**config.mk**
```make
export PLATFORM = asap7
export DESIGN_NAME = shift_register_arbiter
export DESIGN_NICKNAME = d
export VERILOG_FILES = /design/src/rtl/shift_register_arbiter.sv
export SDC_FILE = /design/constraint.sdc
export NUM_CORES = 1
export LEC_CHECK = 0
export BUFFER_PORTS_ARGS = -buffer_cell BUFx2_ASAP7_75t_R
export CORE_AREA = 1 1 7.8 8
export CORNER = BC
export CTS_BUF_LIST = BUFx16f_ASAP7_75t_R
export DETAILED_ROUTE_END_ITERATION = 8
export DIE_AREA = 0 0 8.8 9
export MAX_ROUTING_LAYER = M5
export PLACE_DENSITY = 0.78
export SKIP_CTS_REPAIR_TIMING = 1
export SYNTH_ARGS = -nofsm -noshare
export SYNTH_HDL_FRONTEND = slang
export SYNTH_SLANG_ARGS = --single-unit
```
**constraint.sdc**
```tcl
# times in ps, capacitances in fF
create_clock -name clk -period 220 [get_ports clk]
set_clock_uncertainty 5 [all_clocks]
set_input_delay 44 -clock clk [delete_from_list [all_inputs] [get_ports clk]]
set_output_delay 44 -clock clk [all_outputs]
set_load 2 [all_outputs]
```
**src/rtl/shift_register_arbiter.sv**
```systemverilog
// Round-robin sequencer sharing one external 5-stage 8-bit delay line; SHIFT_REGISTER_ARBITER_FIXED_PRIO_EN selects fixed priority.
// Latency: 5 advancing cycles from grant to out_valid; out_valid && !out_ready freezes the whole line and withholds grants.
module shift_register_arbiter #(
  parameter int NUM_REQ = 4,
  parameter int ID_W    = 2,
  parameter int DEPTH   = 5
) (
  input  logic                 clk,
  input  logic                 reset,
  input  logic [NUM_REQ-1:0]   req_valid,
  input  logic [8*NUM_REQ-1:0] req_data,
  output logic [NUM_REQ-1:0]   req_ready,
  output logic [7:0]           sr_d,
  output logic                 sr_enable,
  output logic                 sr_reset,
  input  logic [7:0]           sr_q,
  output logic                 out_valid,
  output logic [7:0]           out_data,
  output logic [ID_W-1:0]      out_id,
  input  logic                 out_ready,
  output logic [2:0]           inflight
);

  logic [DEPTH:1]  vld;
  logic [ID_W-1:0] id [1:DEPTH];
  logic            adv;
  logic            grant_any;
  logic            take;
  logic [ID_W-1:0] grant_idx;
  logic [7:0]      grant_dat;
  logic [2:0]      inflight_nxt;
`ifndef SHIFT_REGISTER_ARBITER_FIXED_PRIO_EN
  logic [ID_W-1:0] rr_ptr;
`endif

  // The delay line only moves when stage 5 is empty or being consumed.
  assign adv  = reset && (!vld[DEPTH] || out_ready);
  assign take = adv && grant_any;

  always_comb begin
    int              idx;
    logic [ID_W-1:0] cand;
    grant_any = 1'b0;
    grant_idx = '0;
    idx       = 0;
    cand      = '0;
    for (int k = 0; k < NUM_REQ; k++) begin
`ifdef SHIFT_REGISTER_ARBITER_FIXED_PRIO_EN
      idx = k;
`else
      idx = int'(rr_ptr) + k;
      if (idx >= NUM_REQ) idx = idx - NUM_REQ;
`endif
      cand = ID_W'(idx);
      if (!grant_any && req_valid[cand]) begin
        grant_any = 1'b1;
        grant_idx = cand;
      end
    end
  end

  always_comb begin
    grant_dat = 8'h00;
    req_ready = '0;
    for (int i = 0; i < NUM_REQ; i++) begin
      if (grant_any && (grant_idx == ID_W'(i))) begin
        grant_dat    = req_data[8*i +: 8];
        req_ready[i] = adv;
      end
    end
  end

  assign sr_enable = adv;
  assign sr_d      = take ? grant_dat : 8'h00;
  assign sr_reset  = ~reset;

  assign out_valid = vld[DEPTH];
  assign out_data  = sr_q;
  assign out_id    = id[DEPTH];

  // Stage 5 always leaves on an advance, so the new count is stages 1..4 plus the entrant.
  always_comb begin
    inflight_nxt = 3'd0;
    for (int k = 1; k < DEPTH; k++) begin
      inflight_nxt = inflight_nxt + 3'(vld[k]);
    end
    inflight_nxt = inflight_nxt + 3'(take);
  end

  always_ff @(posedge clk) begin
    if (!reset) begin
      vld      <= '0;
      inflight <= 3'd0;
      for (int k = 1; k <= DEPTH; k++) begin
        id[k] <= '0;
      end
    end else if (adv) begin
      vld      <= {vld[DEPTH-1:1], take};
      inflight <= inflight_nxt;
      id[1]    <= take ? grant_idx : '0;
      for (int k = 2; k <= DEPTH; k++) begin
        id[k] <= id[k-1];
      end
    end
  end

`ifndef SHIFT_REGISTER_ARBITER_FIXED_PRIO_EN
  always_ff @(posedge clk) begin
    if (!reset) begin
      rr_ptr <= '0;
    end else if (take) begin
      rr_ptr <= (grant_idx == ID_W'(NUM_REQ - 1)) ? '0 : grant_idx + 1'b1;
    end
  end
`endif

endmodule

```
==> reports/qor.yml <==
pwr:
  p_sw_mw: 0.137
  seqPwrFrac: 0.309
  p_clk_frac: 0.354
  p_int_mw: 0.378
  swShare: 0.267
  combPwrFrac: 0.337
  vdd_drop_max_uv: 4870
  p_total_mw: 0.515
  p_per_area_nw_per_um2: 18900
  p_leak_nw: 17.2
global_route:
  grt_usage: 0.0813
  grt_overflow_total: 0
  busiest_layer: "M2"
  use_m2: 0.143
  grt_pass1_vias: 1412
  grt_util_m4: 0.0245
  use_m3: 0.106
  grt_pass1_wl_um: 637
  grt_max_degree: 16
synth:
  synth_seq_cells: 20
  synth_top_area_share: 0.326
  ys_async_sr_fraction: 0
  synthCells: 137
  seq_area_frac_synth: 0.326
  synth_area_um2: 17.9
  synth_top_flop_cell: "DFFHQNx1"
  synth_largest_area_cell: "DFFHQNx1"
  ys_top_cells_by_count: "DFFHQNx1 (20), OR2x2 (19), INVx1 (15)"
  avgSynthCellArea_um2: 0.130
  synth_warnings: 3
  syn_nets: 186
  yosysUniqueCellTypes: 27
  yosysMostFrequentCell: "DFFHQNx1"
  synthTopCellsByArea: "DFFHQNx1 (33%), OAI22x1 (11%), OR2x2 (9.3%)"
worst_hold_path:
  min_path_cells: 1
  hp-class: "reg -> reg"
  hold_end: "id[0][11]"
  hp-start: "id[0][11]"
place:
  place.gp.congestion: 0.609
  portBuffers: 58
  place_inst: 248
  placed_area_um2: 23.9
  dp_slack_ps: -37.2
  dp_hpwl_um: 338
route:
  drt-total-wl_um: 472
  drt_iter0_markers: 23
  antenna_left: 0
  drt-wirelength-per-cell_um: 1.78
  viasPerCell: 6.18
  drc: 0
  first_pass_iters: 3
  num_vias: 1639
outcome:
  violations: "setup timing"
  status: "complete, but fails checks"
floorplanning:
  die_h_um: 9
  start_util: 0.392
  placementRows: 25
  die_width_um: 8.80
  fp.dieArea_um2: 79.2
  core_area_um2: 45.6
  io_pins: 75
finish:
  antenna_cells: 0
  final_cells: 265
  fin_util: 0.598
  num-nets-final: 265
  stdcell_area_um2: 27.3
  areaGrowthSynthToFinish_pct: 52.5
  drive_above_1_share: 0.605
sta:
  period_needed_ps: 265
  worst_pin_slew_ps: 44.2
  worst_slack_ps: -45.4
  relSlewSlack: 0.862
  setup-tns-final_ps: -428
  fin_hold_ws_ps: 31.5
  fin_crit_sh: 1.21
  rsz0062_at_grt: "true"
  hold_violations: 0
  final-setup-viol-count: 12
  slew_violations: 0
  max_freq_mhz: 3770
critical_path:
  r2r_slack_ps: 27
  reg2reg_to: "inflight[1]"
  cp-start-kind: "flop"
  crit_buf_inv: 4
  endpoint_kind: "primary output"
  cp_slowest_cell: "DFFHQNx2"
  reg2reg_depth: 8
  worstPathArrival_ps: 216
  path_delay_family: "buffers and inverters"
  max_stage_delay_ps: 47
  cpMostUsedCell: "BUFx3"
  worst-setup-path-type: "reg -> out"
  critical_path.cell_chain: "BUFx3, INVx2, OR2x2, OA22x2, BUFx3, NOR3x2, AO32x1, BUFx2"
  path_max_fanout: 5
  cp_data_required_time_ps: 171
  r2r_start: "vld[5]"
clock_network:
  cts_made_buffers: 3
  htreeDepth: 1
  cts_tree: "built"
  cts_buffer_depth: 2
  clock-sinks: 20
  cts-root-buf: "BUFx16f"
  clk-insertion-delay-late_ps: 29
  clk_pin_slew_worst_paths_ps: 8
run:
  drv_cap: 0
[area by class of cell]
cell class | count | area (um2)
multi-input combinational | 87 | 10.7
fill | 244 | 18.3
inverter | 17 | 0.787
clock buffer | 3 | 0.962
timing repair buffer | 87 | 7.39
sequential | 20 | 5.85
clock inverter | 1 | 0.0729
tap | 50 | 1.46
[cells by family (layout without fill, tap and decap cells)]
group,Yosys count,count (layout),synth area share
flops,20,20,0.326
buf+inv,33,108,0.117
simple gates,37,39,0.201
compound gates,44,45,0.324
fa+ha+maj,2,2,0.0228
xor+xnor,1,1,0.00897
[power by group through the flow]
stage	Sequential, mW	Clock, mW	Combinational (mW)
floorplan	0.161	0	0.0976
global route	0.160	0.188	0.179
detailed placement	0.163	0	0.142
CTS	0.160	0.184	0.142
global placement	0.163	0	0.141
finish	0.159	0.182	0.174
[flip-flops by register name, summed over array words and instances (netlist names)]
name / flops
inflight: 3
id: 10
rr_ptr: 2
vld: 5
[cell usage in the layout (no fill, tap or decap), drive strengths merged, types with 2 or more instances in the layout]
cell type,count
AND2,5
INV,18
BUF,90
AO32,10
NOR3,2
FA,2
OAI21,3
AO221,2
DFFHQN,20
OAI22,13
AO22,12
OR3,4
AND3,5
OR2,19
[layer usage]
layer | wire (um) | vias up | part of all wire
M7 | 0 | - | 0
M6 | 0 | 0 | 0
M5 | 33 | 0 | 0.070
M4 | 58 | 35 | 0.12
M3 | 204 | 120 | 0.43
M2 | 176 | 842 | 0.37
M1 | - | 642 | -
[how the worst max path moves through the flow]
stage	start	end	slack (ps)	depth (start not counted)
global route	rr_ptr[1]	sr_d[4]	-51	7
finish	rr_ptr[1]	sr_d[4]	-45	8
global placement	req_valid[3]	sr_d[3]	-35	8
detailed placement	req_valid[3]	sr_d[4]	-37	8
CTS	rr_ptr[1]	sr_d[4]	-62	7
floorplan	rr_ptr[1]	sr_d[0]	-4	8
No activity file was read; power rests on OpenSTA's default activity.
